### src/rtl/instr_fetch_unit_pkg.sv
// -----------------------------------------------------------------------------
// instr_fetch_unit_pkg
// Shared constants for the fetch unit and the controller that consumes it:
//   - RESET_PC_DEFAULT : default first fetch address after reset
//   - fetch_state_t    : fetch FSM state encodings
//   - instruction field bit positions (opcode, func3, func7)
//   - fetch_entry_t    : one buffered {instr, pc} pair
// -----------------------------------------------------------------------------
package instr_fetch_unit_pkg;

    localparam logic [31:0] RESET_PC_DEFAULT = 32'h0000_0000;

    typedef enum logic [1:0] {
        FETCH = 2'd0,   // no response pending; issue or hold a request
        WAIT  = 2'd1,   // one accepted request whose response will be kept
        DRAIN = 2'd2    // one accepted request whose response will be dropped
    } fetch_state_t;

    localparam int OP_LSB    = 0;
    localparam int OP_MSB    = 6;
    localparam int FUNC3_LSB = 12;
    localparam int FUNC3_MSB = 14;
    localparam int FUNC7_LSB = 25;
    localparam int FUNC7_MSB = 31;

    typedef struct packed {
        logic [31:0] instr;
        logic [31:0] pc;
    } fetch_entry_t;

endpackage

### src/rtl/instr_fetch_unit_fetch_buffer.sv
// -----------------------------------------------------------------------------
// fetch_buffer
// Two-entry FIFO of {instr, pc} pairs between instruction memory and decode.
// Flush is synchronous and takes priority over push.
//   clk, rst             : clock, asynchronous active-high reset
//   push, push_instr/pc  : write one entry (ignored when full without a pop)
//   pop                  : remove the head entry (ignored when empty)
//   flush                : empty the FIFO at the next edge
//   head_valid           : FIFO non-empty
//   head_instr, head_pc  : oldest entry
//   count                : current occupancy (0..2)
// -----------------------------------------------------------------------------
module fetch_buffer
    import instr_fetch_unit_pkg::*;
(
    input  logic        clk,
    input  logic        rst,
    input  logic        push,
    input  logic [31:0] push_instr,
    input  logic [31:0] push_pc,
    input  logic        pop,
    input  logic        flush,
    output logic        head_valid,
    output logic [31:0] head_instr,
    output logic [31:0] head_pc,
    output logic [1:0]  count
);

    fetch_entry_t entries [2];
    logic         wr_ptr;
    logic         rd_ptr;
    logic         do_push;
    logic         do_pop;

    assign do_pop  = pop & (count != 2'd0);
    assign do_push = push & ((count != 2'd2) | do_pop);

    always_ff @(posedge clk or posedge rst) begin
        if (rst) begin
            wr_ptr <= 1'b0;
            rd_ptr <= 1'b0;
            count  <= 2'd0;
        end else if (flush) begin
            wr_ptr <= 1'b0;
            rd_ptr <= 1'b0;
            count  <= 2'd0;
        end else begin
            if (do_push) wr_ptr <= ~wr_ptr;
            if (do_pop)  rd_ptr <= ~rd_ptr;
            // Push and pop together leave the occupancy unchanged.
            count <= count + {1'b0, do_push} - {1'b0, do_pop};
        end
    end

    // NOTE: storage has no reset; an entry is only visible once count says it
    // was written, and the top gates the decode outputs to zero when empty.
    always_ff @(posedge clk) begin
        if (do_push && !flush) begin
            entries[wr_ptr] <= '{instr: push_instr, pc: push_pc};
        end
    end

    assign head_valid = (count != 2'd0);
    assign head_instr = entries[rd_ptr].instr;
    assign head_pc    = entries[rd_ptr].pc;

endmodule

### src/rtl/instr_fetch_unit.sv
// -----------------------------------------------------------------------------
// instr_fetch_unit
// Fetches word-aligned instructions with at most one outstanding memory
// request, buffers them in a 2-entry FIFO and presents the head to decode.
//   clk, rst                        : clock, asynchronous active-high reset
//   imem_req_valid/ready/addr       : fetch request channel
//   imem_rsp_valid/data             : response channel (after acceptance)
//   redirect, redirect_pc           : taken branch/jump from execute
//   dec_valid/ready                 : decode handshake
//   dec_instr, dec_pc, dec_pc_plus4 : head instruction and its address
//   dec_op, dec_func3, dec_func7    : raw field slices of dec_instr
// -----------------------------------------------------------------------------
module instr_fetch_unit
    import instr_fetch_unit_pkg::*;
#(
    parameter logic [31:0] RESET_PC = RESET_PC_DEFAULT
) (
    input  logic        clk,
    input  logic        rst,
    output logic        imem_req_valid,
    input  logic        imem_req_ready,
    output logic [31:0] imem_req_addr,
    input  logic        imem_rsp_valid,
    input  logic [31:0] imem_rsp_data,
    input  logic        redirect,
    input  logic [31:0] redirect_pc,
    output logic        dec_valid,
    input  logic        dec_ready,
    output logic [31:0] dec_instr,
    output logic [31:0] dec_pc,
    output logic [31:0] dec_pc_plus4,
    output logic [6:0]  dec_op,
    output logic [2:0]  dec_func3,
    output logic [6:0]  dec_func7
);

    fetch_state_t state;
    logic [31:0]  pc;            // address of the next request to issue
    logic         stale;         // unaccepted request was overtaken by a redirect
    logic [31:0]  redirect_target;
    logic [31:0]  pc_after;
    logic [1:0]   fifo_count;
    logic [1:0]   count_after;
    logic         accept;
    logic         rsp_taken;
    logic         push;
    logic         pop;
    logic         idle_after;
    logic         issue;
    logic         head_valid;
    logic [31:0]  head_instr;
    logic [31:0]  head_pc;
    logic         unused_pc_bits;

    assign redirect_target = {redirect_pc[31:2], 2'b00};
    assign unused_pc_bits  = ^redirect_pc[1:0];

    assign accept    = imem_req_valid & imem_req_ready;
    // Responses only count while one is owed; anything else (e.g. a late
    // response to a request that was in flight at reset) is ignored.
    assign rsp_taken = imem_rsp_valid & (state != FETCH);
    assign push      = rsp_taken & (state == WAIT) & ~redirect;
    assign pop       = head_valid & dec_ready;

    // NOTE: every signal gets a default first so no path leaves it unassigned
    // and no latch is inferred.
    always_comb begin
        pc_after = pc;
        if (redirect) begin
            pc_after = redirect_target;
        end else if (accept && !stale) begin
            pc_after = pc + 32'd4;   // wraps naturally at 2^32
        end

        count_after = fifo_count + {1'b0, push} - {1'b0, pop};
        if (redirect) begin
            count_after = 2'd0;
        end

        // Nothing pending or outstanding after this edge, so a new request may
        // start if the FIFO will still have room for its response.
        idle_after = rsp_taken | ((state == FETCH) & ~imem_req_valid);
        issue      = idle_after & (count_after < 2'd2);
    end

    // NOTE: sequential state uses non-blocking assignments so every register
    // samples pre-edge values regardless of statement order.
    always_ff @(posedge clk or posedge rst) begin
        if (rst) begin
            state          <= FETCH;
            pc             <= RESET_PC;
            stale          <= 1'b0;
            imem_req_valid <= 1'b0;
            imem_req_addr  <= 32'd0;
        end else begin
            pc <= pc_after;
            case (state)
                FETCH: begin
                    if (accept) begin
                        imem_req_valid <= 1'b0;
                        stale          <= 1'b0;
                        state          <= (stale || redirect) ? DRAIN : WAIT;
                    end else if (imem_req_valid) begin
                        // Request and address stay put; only its fate changes.
                        if (redirect) stale <= 1'b1;
                    end else if (issue) begin
                        imem_req_valid <= 1'b1;
                        imem_req_addr  <= pc_after;
                    end
                end
                WAIT: begin
                    if (imem_rsp_valid) begin
                        state <= FETCH;
                        if (issue) begin
                            imem_req_valid <= 1'b1;
                            imem_req_addr  <= pc_after;
                        end
                    end else if (redirect) begin
                        state <= DRAIN;
                    end
                end
                DRAIN: begin
                    if (imem_rsp_valid) begin
                        state <= FETCH;
                        if (issue) begin
                            imem_req_valid <= 1'b1;
                            imem_req_addr  <= pc_after;
                        end
                    end
                end
                default: state <= FETCH;
            endcase
        end
    end

    // imem_req_addr still holds the accepted address while its response is owed.
    fetch_buffer u_fetch_buffer (
        .clk        (clk),
        .rst        (rst),
        .push       (push),
        .push_instr (imem_rsp_data),
        .push_pc    (imem_req_addr),
        .pop        (pop),
        .flush      (redirect),
        .head_valid (head_valid),
        .head_instr (head_instr),
        .head_pc    (head_pc),
        .count      (fifo_count)
    );

    assign dec_valid    = head_valid;
    assign dec_instr    = head_valid ? head_instr : 32'd0;
    assign dec_pc       = head_valid ? head_pc : 32'd0;
    assign dec_pc_plus4 = head_valid ? (head_pc + 32'd4) : 32'd0;
    assign dec_op       = dec_instr[OP_MSB:OP_LSB];
    assign dec_func3    = dec_instr[FUNC3_MSB:FUNC3_LSB];
    assign dec_func7    = dec_instr[FUNC7_MSB:FUNC7_LSB];

endmodule

### config.mk
export PLATFORM = asap7
export DESIGN_NAME = instr_fetch_unit
export DESIGN_NICKNAME = d
export VERILOG_FILES = /design/src/rtl/instr_fetch_unit_pkg.sv /design/src/rtl/instr_fetch_unit_fetch_buffer.sv /design/src/rtl/instr_fetch_unit.sv
export SDC_FILE = /design/constraint.sdc
export NUM_CORES = 1
export LEC_CHECK = 0
export BUFFER_PORTS_ARGS = -buffer_cell BUFx2_ASAP7_75t_R
export CAP_MARGIN = 20
export CORE_UTILIZATION = 44
export CORNER = BC
export DETAILED_ROUTE_END_ITERATION = 12
export GPL_TIMING_DRIVEN = 0
export PLACE_DENSITY = 0.74
export SLEW_MARGIN = 20
export SYNTH_ARGS = -nofsm -noshare
export SYNTH_HDL_FRONTEND = slang
export SYNTH_SLANG_ARGS = --single-unit
### constraint.sdc
# times in ps, capacitances in fF
create_clock -name clk -period 450 [get_ports clk]
set_clock_uncertainty 10 [all_clocks]
set_input_delay 45 -clock clk [delete_from_list [all_inputs] [get_ports clk]]
set_output_delay 45 -clock clk [all_outputs]
set_load 5 [all_outputs]
==> flow_metrics.env, run 1 <==
export IMPL_status="finished clean"
export IMPL_cts_htree_levels=4
export IMPL_ioPinCount=217
export IMPL_synth_comb_area_leader="simple AND/OR/NAND/NOR gates"
export IMPL_fmax_ghz=2.39
export IMPL_synth_compound_gate_area_share_pct=21.4
export IMPL_vias_per_cell=6.97
export IMPL_syn_avg_cell_area_um2=0.130
export IMPL_maxSlewViolCount=0
export IMPL_fin_crit_sh_pct=93.1
export IMPL_dp_cells=1617
export IMPL_r2r_start="state[1]$_DFFE_PP0P_"
export IMPL_maxCapViolations=0
export IMPL_cp_start_kind="flop"
export IMPL_path_class="reg2out"
export IMPL_cellLeakagePower_uw=0.123
export IMPL_setup_violations=0
export IMPL_syn_inst=1194
export IMPL_vias=12300
export IMPL_place_gp_congestion=0.587
export IMPL_cts_buffers_inserted=17
export IMPL_fin_crit_ps=419
export IMPL_synth_adder_area_share_pct=0.0844
export IMPL_drive_gt1_share_pct=45.2
export IMPL_cp_required_ps=395
export IMPL_yosysTopAreaCell="DFFHQNx1"
export IMPL_hold_class="in2reg"
export IMPL_die_w_um=20.8
export IMPL_grt_max_degree=27
export IMPL_antenna_left=0
export IMPL_clk_latency_ps=65
export IMPL_ys_top_cells_by_count="AO21x1, NAND2x1, DFFHQNx1"
export IMPL_synth_simple_area_share_pct=26.4
export IMPL_num_fill_cells=1801
export IMPL_crit_chain="INVx3 > BUFx3 > AO21x1 > OR4x2 > BUFx3 > OR4x1 > XOR2x2 > AND2x2 > BUFx2"
export IMPL_yosysUniqueCellTypes=39
export IMPL_hold_start="imem_rsp_data[8]"
export IMPL_grt_pass1_vias=11200
export IMPL_dr_pass1_iters=4
export IMPL_critPathBufInv=4
export IMPL_setup_tns_ps=0
export IMPL_synth_flop_cell="DFFHQNx1"
export IMPL_clk_pin_slew_ps=15
export IMPL_die_h_um=20.8
export IMPL_rr_worst_depth=8
export IMPL_drc=0
export IMPL_netlist_area_leader_share_pct=24.0
export IMPL_cp_arrival_ps=364
export IMPL_grtUsageTotal_pct=10.3
export IMPL_routedWlPerCell_um=2.13
export IMPL_tightest_slew_ps=90.7
export IMPL_cp_max_fo=10
export IMPL_drtIter0Drc=237
export IMPL_synth_most_common_cell="AO21x1"
export IMPL_die_area_um2=433
export IMPL_routed_wl_mm=3.75
export IMPL_crit_slowest_cell="DFFASRHQNx1"
export IMPL_critPathLaunch="u_fetch_buffer.rd_ptr$_DFFE_PP0P_"
export IMPL_num_rows=69
export IMPL_ys_top_cells_by_area="DFFHQNx1, DFFASRHQNx1, AO21x1"
export IMPL_worst_path_largest_cell_delay_ps=67
export IMPL_whs_endpoint="u_fetch_buffer.entries[1][40]$_DFFE_PP_"
export IMPL_hold_depth=4
export IMPL_synth_seq_area_share_pct=41.6
export IMPL_dp_hpwl_mm=2.84
export IMPL_area_delta_synth_final_pct=24.2
export IMPL_grt_overflow_total=0
export IMPL_critPathTopFamily="buffers and inverters"
export IMPL_p_total_uw=3150
export IMPL_initial_core_util_pct=44.5
export IMPL_root_buffer="BUFx4"
export IMPL_crit_top_cell="BUFx3"
export IMPL_peakVddDrop_mv=4.80
export IMPL_post_route_util_pct=55.3
export IMPL_hold_violations=0
export IMPL_synthXorXnorAreaFrac_pct=2.99
export IMPL_yosys_register_bits=200
export IMPL_relSlewSlack_pct=71.6
export IMPL_rsz0062_at_grt="no"
export IMPL_pwr_density_cell_nw_per_um2=16300
export IMPL_endpoint_kind="output pin"
export IMPL_portBuffers=212
export IMPL_final_cell_count_no_fill=1761
export IMPL_r2r_end="imem_req_addr[4]$_DFFE_PP0P_"
export IMPL_cts_buffer_depth=2
export IMPL_fin_nets=1680
export IMPL_async_flop_share_pct=36.0
export IMPL_clock_sinks=200
export IMPL_synth_area_um2=155
export IMPL_cts_tree="built"
export IMPL_synth_warnings=1
export IMPL_coreArea_um2=349
export IMPL_r2r_slack_ps=176
export IMPL_grt_pass1_wl_mm=5.77
export IMPL_num_antenna_cells=0
-- through the flow --
step	hold WS, ps	setup slack [ps]	instance area, um2
finish	5.16	31.2	193
global route	1.94	19.8	193
CTS	0.771	31.8	193
detailed placement	28.1	102	179
global placement	28.0	101	178
floorplan	26.8	140	159
-- worst max-delay path by stage --
stage,cells after the start,slack [ps],to
6_report,9,31,dec_pc_plus4[18]
5_1_grt,9,20,dec_pc_plus4[18]
4_1_cts,9,32,dec_pc_plus4[18]
3_5_place_dp,9,102,dec_pc_plus4[18]
3_3_place_gp,9,101,dec_pc_plus4[18]
2_1_floorplan,8,140,dec_pc_plus4[18]
-- sequential cells by signal, summed over array words and instances, names as in the netlist --
| signal | cells |
|---|---|
| u_fetch_buffer.wr_ptr | 1 |
| u_fetch_buffer.entries | 128 |
| imem_req_valid | 1 |
| state | 2 |
| u_fetch_buffer.rd_ptr | 1 |
| pc | 32 |
| stale | 1 |
| u_fetch_buffer.count | 2 |
| imem_req_addr | 32 |
-- what timing repair did --
action,4_1_cts,5_1_grt
setup buffers,0,0
hold buffers,111,1
setup endpoints to repair,0,0
gates resized for setup,0,0
hold endpoints to repair,124,1
-- routing by layer --
metal	wire length [um]	vias up	track usage, %
M7	0	-	0
M6	0	0	0
M5	143	0	2.75
M4	368	169	2.29
M3	1820	750	20.5
M2	1420	6611	24.9
M1	-	4749	-
-- logic make-up (layout without fill, tap and decap cells) --
kind of cell	after synthesis	after routing
buffers and inverters	193	551
adder cells (fa/ha/maj)	1	1
XOR/XNOR	29	29
AO/OA/AOI/OAI	321	321
flip-flops	200	200
other	1	72
AND/OR/NAND/NOR	449	449
-- worst reg2reg max path, stage delays in order, from the launching register on --
cell         delay [ps]
DFFASRHQNx1          40
BUFx2                23
AND2x2               25
AND5x1               33
AOI211x1             12
NAND2x1              25
BUFx2                32
BUFx3                32
OA21x2               25
-- layout make-up --
| type | count | area [um2] | share of cell area [%] |
|---|---|---|---|
| inverters | 93 | 4.13 | 2.14 |
| tie cells | 72 | 3.15 | 1.63 |
| well taps | 138 | 4.02 | 2.08 |
| clock inverters | 6 | 0.744 | 0.385 |
| clock buffers | 26 | 5.48 | 2.84 |
| multi-input cells | 800 | 79.2 | 41.0 |
| repair buffers | 326 | 24.3 | 12.6 |
| plain buffers | 100 | 7.57 | 3.92 |
| flip-flops and latches | 200 | 64.6 | 33.5 |
-- power breakdown --
part | leakage (uW) | internal [uW] | switching [uW] | total, uW
logic | 0.0909 | 706 | 746 | 1450
registers | 0.0267 | 960 | 136 | 1100
clock network | 0.00567 | 351 | 252 | 603
-- cell usage in the layout (no fill, tap or decap), types with 6 or more instances in the layout --
master,count
AND2x2,66
AND3x1,56
AND4x1,8
AO21x1,137
AOI21x1,7
AOI22x1,9
BUFx10,16
BUFx2,416
BUFx3,6
DFFASRHQNx1,72
DFFHQNx1,128
INVx1,90
NAND2x1,134
NOR2x1,74
NOR3x1,7
OA211x2,39
OA21x2,98
OA31x2,6
OAI21x1,15
OR2x2,21
OR3x1,42
OR4x1,22
OR5x1,10
TIEHIx1,72
XNOR2x2,9
XOR2x2,20
Power figures use the tool's default switching activity.
==> run 2, diff against run 1 <==
- ABC_AREA: default -> 1
- BUFFER_PORTS_ARGS: -buffer_cell BUFx2_ASAP7_75t_R -> default
- DONT_BUFFER_PORTS: default -> 1
- PLACE_DENSITY: 0.74 -> 0.68
==> run 2 against run 1 <==
Total power shrank 5.8%; non-clock buffer count decreased by 136; combinational power decreased by 17%; via count increased by 0.55%; first-iteration DRC count shrank 44%; cell count grew 1.8%; hold slack got worse by 2.7 ps; critical endpoint is now dec_pc_plus4[31]; largest cell class unchanged; largest power group unchanged; highest routed layer unchanged.
==> flow_metrics.env, run 2 <==
export IMPL_status="finished clean"
export IMPL_grt_max_degree=35
export IMPL_fin_nets=1708
export IMPL_grt_overflow_total=0
export IMPL_crit_slowest_cell="DFFASRHQNx1"
export IMPL_setup_tns_ps=0
export IMPL_peakVddDrop_mv=5.29
export IMPL_cp_max_fo=10
export IMPL_num_antenna_cells=0
export IMPL_p_seq_share_pct=38.4
export IMPL_r2r_start="imem_req_valid$_DFFE_PP0P_"
export IMPL_cp_required_ps=395
export IMPL_pwr_density_cell_nw_per_um2=15200
export IMPL_critPathBufInv=4
export IMPL_vias=12300
export IMPL_cts_htree_levels=4
export IMPL_critPathLaunch="u_fetch_buffer.rd_ptr$_DFFE_PP0P_"
export IMPL_intPower_uw=1810
export IMPL_top_regs="u_fetch_buffer.entries (128), imem_req_addr (32), pc (32)"
export IMPL_crit_top_cell="NOR2x1"
export IMPL_post_route_util_pct=52.7
export IMPL_dr_pass1_iters=3
export IMPL_regMostFlops="u_fetch_buffer.entries"
export IMPL_synth_warnings=1
export IMPL_synth_flop_cell="DFFHQNx1"
export IMPL_routedWlPerCell_um=2.27
export IMPL_cp_arrival_ps=328
export IMPL_syn_inst=1344
export IMPL_path_class="reg2out"
export IMPL_synth_area_um2=165
export IMPL_p_sw_uw=1160
export IMPL_dp_hpwl_mm=3.09
export IMPL_portBuffers=0
export IMPL_endpoint_kind="output pin"
export IMPL_wl_m2_mm=1.57
export IMPL_initial_core_util_pct=44.7
export IMPL_cts_buffers_inserted=17
export IMPL_drtIter0Drc=133
export IMPL_cp_start_kind="flop"
export IMPL_cellLeakagePower_uw=0.114
export IMPL_async_flop_share_pct=36.0
export IMPL_yosysUniqueCellTypes=35
export IMPL_area_delta_synth_final_pct=17.9
export IMPL_wl_m4_um=416
export IMPL_setup_violations=0
export IMPL_drive_gt1_share_pct=31.6
export IMPL_final_cell_count_no_fill=1793
export IMPL_hold_start="imem_req_ready"
export IMPL_routed_wl_mm=4.07
export IMPL_yosys_register_bits=200
export IMPL_wl_m3_mm=1.96
export IMPL_crit_chain="BUFx6f > BUFx3 > BUFx2 > BUFx2 > AND2x2 > AO21x1 > NOR2x1 > NOR2x1 > NOR2x1"
export IMPL_netlist_area_leader_share_pct=22.6
export IMPL_dr_max_layer_used="M5"
export IMPL_clock_sinks=200
export IMPL_ys_top_cells_by_area="DFFHQNx1, DFFASRHQNx1, NAND2x1"
export IMPL_hold_class="in2reg"
export IMPL_grt_pass1_vias=11600
export IMPL_place_gp_congestion=0.551
export IMPL_relSlewSlack_pct=75.8
export IMPL_root_buffer="BUFx4"
export IMPL_final_cell_mix="BUFx2, NAND2x1, NOR2x1, INVx1, AO21x1"
export IMPL_synth_most_common_cell="NAND2x1"
export IMPL_switching_share_pct=39.2
export IMPL_die_area_um2=458
export IMPL_critPathTopFamily="buffers and inverters"
export IMPL_largest_register_ffs=128
export IMPL_rsz0062_at_grt="no"
export IMPL_syn_avg_cell_area_um2=0.123
export IMPL_maxSlewViolCount=0
export IMPL_power_frac_comb_pct=40.8
export IMPL_tightest_slew_ps=77.5
export IMPL_p_clk_share_pct=20.8
export IMPL_placedInstanceArea_um2=173
export IMPL_die_w_um=21.4
export IMPL_clk_latency_ps=67
export IMPL_yosysTopAreaCell="DFFHQNx1"
export IMPL_fmax_ghz=2.61
export IMPL_vias_per_cell=6.89
export IMPL_postCtsSetupRepairBufs=0
export IMPL_num_rows=71
export IMPL_fin_area_um2=195
export IMPL_clk_pin_slew_ps=16
export IMPL_die_h_um=21.4
export IMPL_maxCapViolations=0
export IMPL_final_common_cell="BUFx2"
export IMPL_fin_crit_sh_pct=85.1
export IMPL_worst_path_largest_cell_delay_ps=43
export IMPL_fin_crit_ps=383
export IMPL_drc=0
export IMPL_dp_cells=1559
export IMPL_cts_tree="built"
export IMPL_ioPinCount=217
export IMPL_synth_seq_area_share_pct=39.0
export IMPL_antenna_left=0
export IMPL_cts_buffer_depth=2
export IMPL_ys_top_cells_by_count="NAND2x1, NOR2x1, INVx1"
export IMPL_grt_pass1_wl_mm=6.22
export IMPL_coreArea_um2=371
export IMPL_hold_violations=0
export IMPL_grtUsageTotal_pct=10.8
-- run 2: cells by family (layout without fill, tap and decap cells) --
group | Yosys count | count (layout) | synth area share (%)
buffers and inverters | 249 | 485 | 8.47
AND/OR/NAND/NOR | 531 | 531 | 29.2
other | 1 | 72 | 0.0264
AO/OA/AOI/OAI | 346 | 346 | 21.6
XOR/XNOR | 17 | 17 | 1.65
flip-flops | 200 | 200 | 39.0
-- run 2: what timing repair did --
action	CTS	global route
endpoints found under the hold margin	166	1
resized for setup	0	0
hold buffers	201	1
-- run 2: worst paths after layout --
check | to | slack, ps | cells after the start
max in group asynchronous | imem_req_addr[8]$_DFFE_PP0P_ | 375 | 6
worst min-delay path | imem_req_valid$_DFFE_PP0P_ | 2 | 6
worst min register to register | pc[1]$_DFF_PP0_ | 30 | 1
min in group asynchronous | state[0]$_DFFE_PP0P_ | 6 | 5
worst max-delay path | dec_pc_plus4[31] | 67 | 9
worst max register to register | imem_req_addr[28]$_DFFE_PP0P_ | 159 | 10
-- run 2: area by class of cell --
| cell class | instances | area (um2) |
|---|---|---|
| Buffer | 86 | 6.81 |
| Clock buffer | 21 | 4.71 |
| Clock inverter | 11 | 2.36 |
| Fill cell | 1923 | 175 |
| Inverter | 163 | 7.22 |
| Multi-Input combinational cell | 894 | 86.8 |
| Sequential cell | 200 | 64.6 |
| Tap cell | 142 | 4.14 |
| Tie cell | 72 | 3.15 |
| Timing Repair Buffer | 204 | 15.4 |
-- run 2: worst register-to-register path, delay by kind of cell, from the launching register on --
family          cells  stage delay (ps)
buf+inv             1               22
simple gates        7              174
compound gates      2               21
flops               1               49
-- run 2: per-layer routing --
layer | vias to the layer above | track usage (%)
M1 | 4773 | -
M2 | 6709 | 25.2
M3 | 719 | 22.0
M4 | 145 | 3.07
M5 | 0 | 2.44
M6 | 0 | 0
M7 | - | 0
-- run 2: per-stage QoR --
stage	total power (uW)	setup WS (ps)	hold slack, ps
2_1_floorplan	2140	166	28.1
3_3_place_gp	2260	137	29.6
3_5_place_dp	2280	137	29.5
4_1_cts	2970	65.7	1.41
5_1_grt	3060	53.3	0.332
6_report	2970	67.2	2.44
-- run 2: power groups by stage --
stage / logic, uW / clock network [uW] / registers (uW)
global placement: 1100 / 0 / 1160
finish: 1210 / 619 / 1140
detailed placement: 1110 / 0 / 1160
global route: 1270 / 642 / 1150
CTS: 1210 / 620 / 1140
floorplan: 989 / 0 / 1150
==> run 3, diff against run 2 <==
- SYNTH_HIERARCHICAL: default -> 1
- SYNTH_MINIMUM_KEEP_SIZE: default -> 0
==> run 3 against run 2 <==
First-iteration DRC count up 19%; flip-flop and latch count is the same; global-route usage down 0.46 points; highest routed layer unchanged.
==> flow_metrics.env, run 3 <==
export IMPL_num_fill_cells=2016
export IMPL_synth_warnings=33
export IMPL_num_antenna_cells=0
export IMPL_cp_max_fo=10
export IMPL_fin_crit_sh_pct=93.5
export IMPL_routed_wl_mm=4.05
export IMPL_cts_buffers_inserted=17
export IMPL_drtIter0Drc=158
export IMPL_cts_htree_levels=4
export IMPL_syn_inst=1383
export IMPL_grt_max_degree=28
export IMPL_cts_buffer_depth=2
export IMPL_path_class="reg2out"
export IMPL_num_rows=72
export IMPL_hold_violations=0
export IMPL_fin_crit_ps=421
export IMPL_grt_pass1_vias=11300
export IMPL_maxSlewViolCount=0
export IMPL_p_total_uw=3130
export IMPL_crit_slowest_cell="DFFASRHQNx1"
export IMPL_grtUsageTotal_pct=10.4
export IMPL_fin_area_um2=200
export IMPL_die_w_um=21.7
export IMPL_endpoint_kind="output pin"
export IMPL_cp_arrival_ps=366
export IMPL_die_h_um=21.7
export IMPL_vias_per_cell=6.72
export IMPL_placedInstanceArea_um2=179
export IMPL_tightest_slew_ps=93.0
export IMPL_routedWlPerCell_um=2.20
export IMPL_cellLeakagePower_uw=0.127
export IMPL_ys_top_cells_by_count="NAND2x1, INVx1, OA21x2"
export IMPL_status="finished clean"
export IMPL_hold_class="in2reg"
export IMPL_yosysTopAreaCell="DFFHQNx1"
export IMPL_antenna_left=0
export IMPL_async_flop_share_pct=36.0
export IMPL_peakVddDrop_mv=5.52
export IMPL_syn_avg_cell_area_um2=0.123
export IMPL_dp_hpwl_mm=3.08
export IMPL_clk_latency_ps=67
export IMPL_synth_flop_cell="DFFHQNx1"
export IMPL_ys_top_cells_by_area="DFFHQNx1, DFFASRHQNx1, NAND2x1"
export IMPL_drc=0
export IMPL_worst_path_largest_cell_delay_ps=50
export IMPL_fin_nets=1755
export IMPL_synth_seq_area_share_pct=37.8
export IMPL_cp_required_ps=395
export IMPL_maxCapViolations=0
export IMPL_grt_overflow_total=0
export IMPL_setup_ws_ps=29.1
export IMPL_vias=12400
export IMPL_setup_violations=0
export IMPL_clk_pin_slew_ps=16
export IMPL_regArea_um2=64.6
export IMPL_place_gp_congestion=0.562
export IMPL_synth_area_um2=171
export IMPL_cts_resized=0
export IMPL_pre_cts_ws_ps=99.9
export IMPL_setup_tns_ps=0
export IMPL_regMostFlops="u_fetch_buffer/entries"
export IMPL_cp_start_kind="flop"
export IMPL_rsz0062_at_grt="no"
export IMPL_multi_input_area_um2=90.3
export IMPL_final_common_cell="BUFx2"
export IMPL_fmax_ghz=2.38
export IMPL_final_cell_mix="BUFx2, NAND2x1, INVx1, OA21x2, NOR2x1"
export IMPL_portBuffers=0
export IMPL_largest_register_ffs=128
export IMPL_drive_gt1_share_pct=38.2
export IMPL_relSlewSlack_pct=70.9
export IMPL_top_regs="u_fetch_buffer/entries (128), imem_req_addr (32), pc (32)"
export IMPL_coreArea_um2=382
export IMPL_area_delta_synth_final_pct=16.9
export IMPL_synth_most_common_cell="NAND2x1"
export IMPL_ioPinCount=217
export IMPL_dr_pass1_iters=4
export IMPL_yosys_register_bits=200
export IMPL_yosysUniqueCellTypes=37
export IMPL_root_buffer="BUFx4"
export IMPL_crit_chain="BUFx2 > BUFx2 > AO21x1 > AND3x1 > AND3x1 > NAND2x1 > OR3x1 > AND2x2 > OA21x2"
export IMPL_pwr_density_cell_nw_per_um2=15700
export IMPL_netlist_area_leader_share_pct=21.9
export IMPL_grt_pass1_wl_mm=6.16
export IMPL_die_area_um2=471
export IMPL_r2r_slack_ps=114
export IMPL_cts_tree="built"
export IMPL_clock_sinks=200
export IMPL_initial_core_util_pct=44.7
## run 3: changes by cell type in the layout (fill, tap and decap cells not counted), moves of 11 or more
cell and change:
OA21x2 +65, AO21x1 -48, AND2x2 +40, NOR2x1 -24
OAI21x1 -23, AND3x1 -21, INVx1 +17, NAND2x2 +17
BUFx2 -16, AND4x1 +11
## run 3: kinds of logic after synthesis
kind of cell	share of synthesized area, %
AO/OA/AOI/OAI	19.7
XOR/XNOR	2.16
buffers and inverters	9.25
flip-flops	37.8
other	0.0512
AND/OR/NAND/NOR	31.0
## run 3: worst paths after layout
path | start | end | cells past startpoint
worst min register to register | pc[0]$_DFF_PP0_ | pc[0]$_DFF_PP0_ | 1
min in group asynchronous | rst | u_fetch_buffer/rd_ptr$_DFFE_PP0P_ | 5
worst min-delay path | redirect_pc[4] | pc[4]$_DFF_PP0_ | 3
worst max-delay path | u_fetch_buffer/rd_ptr$_DFFE_PP0P_ | dec_pc_plus4[31] | 9
worst max register to register | u_fetch_buffer/count[0]$_DFF_PP0_ | imem_req_addr[16]$_DFFE_PP0P_ | 12
max in group asynchronous | rst | imem_req_addr[29]$_DFFE_PP0P_ | 6
## run 3: metal layers
metal / global-route usage, % / part of all wire, % / wire length [um] / up-vias
M2: 24.2 / 39 / 1600 / 6685
M6: 0 / 0 / 0 / 0
M1: - / - / - / 4869
M3: 20.6 / 48 / 1950 / 717
M5: 2.29 / 2.6 / 105 / 0
M4: 3.44 / 9.6 / 387 / 110
M7: 0 / 0 / 0 / -
## run 3: area by class of cell
type	count	area share, %
clock buffer	19	1.92
timing repair buffer	213	8.00
clock inverter	13	0.898
tap	144	2.10
multi-input combinational	917	45.2
sequential	200	32.4
inverter	180	3.99
tie	72	1.58
buffer	84	3.93
## run 3: what timing repair did
action | CTS | global route
setup buffers | 0 | 0
hold buffers | 207 | 4
endpoints found under the hold margin | 154 | 5
## run 3: power breakdown
part | internal [uW] | switching (uW) | leakage, uW | total, uW
combinational | 630 | 921 | 0.0972 | 1550
clock | 263 | 282 | 0.00476 | 545
sequential | 924 | 104 | 0.0246 | 1030
## run 3: through the flow
stage / util (%) / hold WS (ps) / std cells
global route: 52.3 / 1.01 / 1842
CTS: 52.2 / 0.135 / 1838
finish: 52.3 / 3.91 / 1842
floorplan: - / 30.3 / 1453
global placement: 46.6 / 31.5 / 1597
detailed placement: 46.8 / 32.0 / 1599
## run 3: critical path, delay by kind of cell (launching register included)
family,cells,cell delay (ps)
compound gates,2,49
flops,1,50
simple gates,5,133
buf+inv,2,61
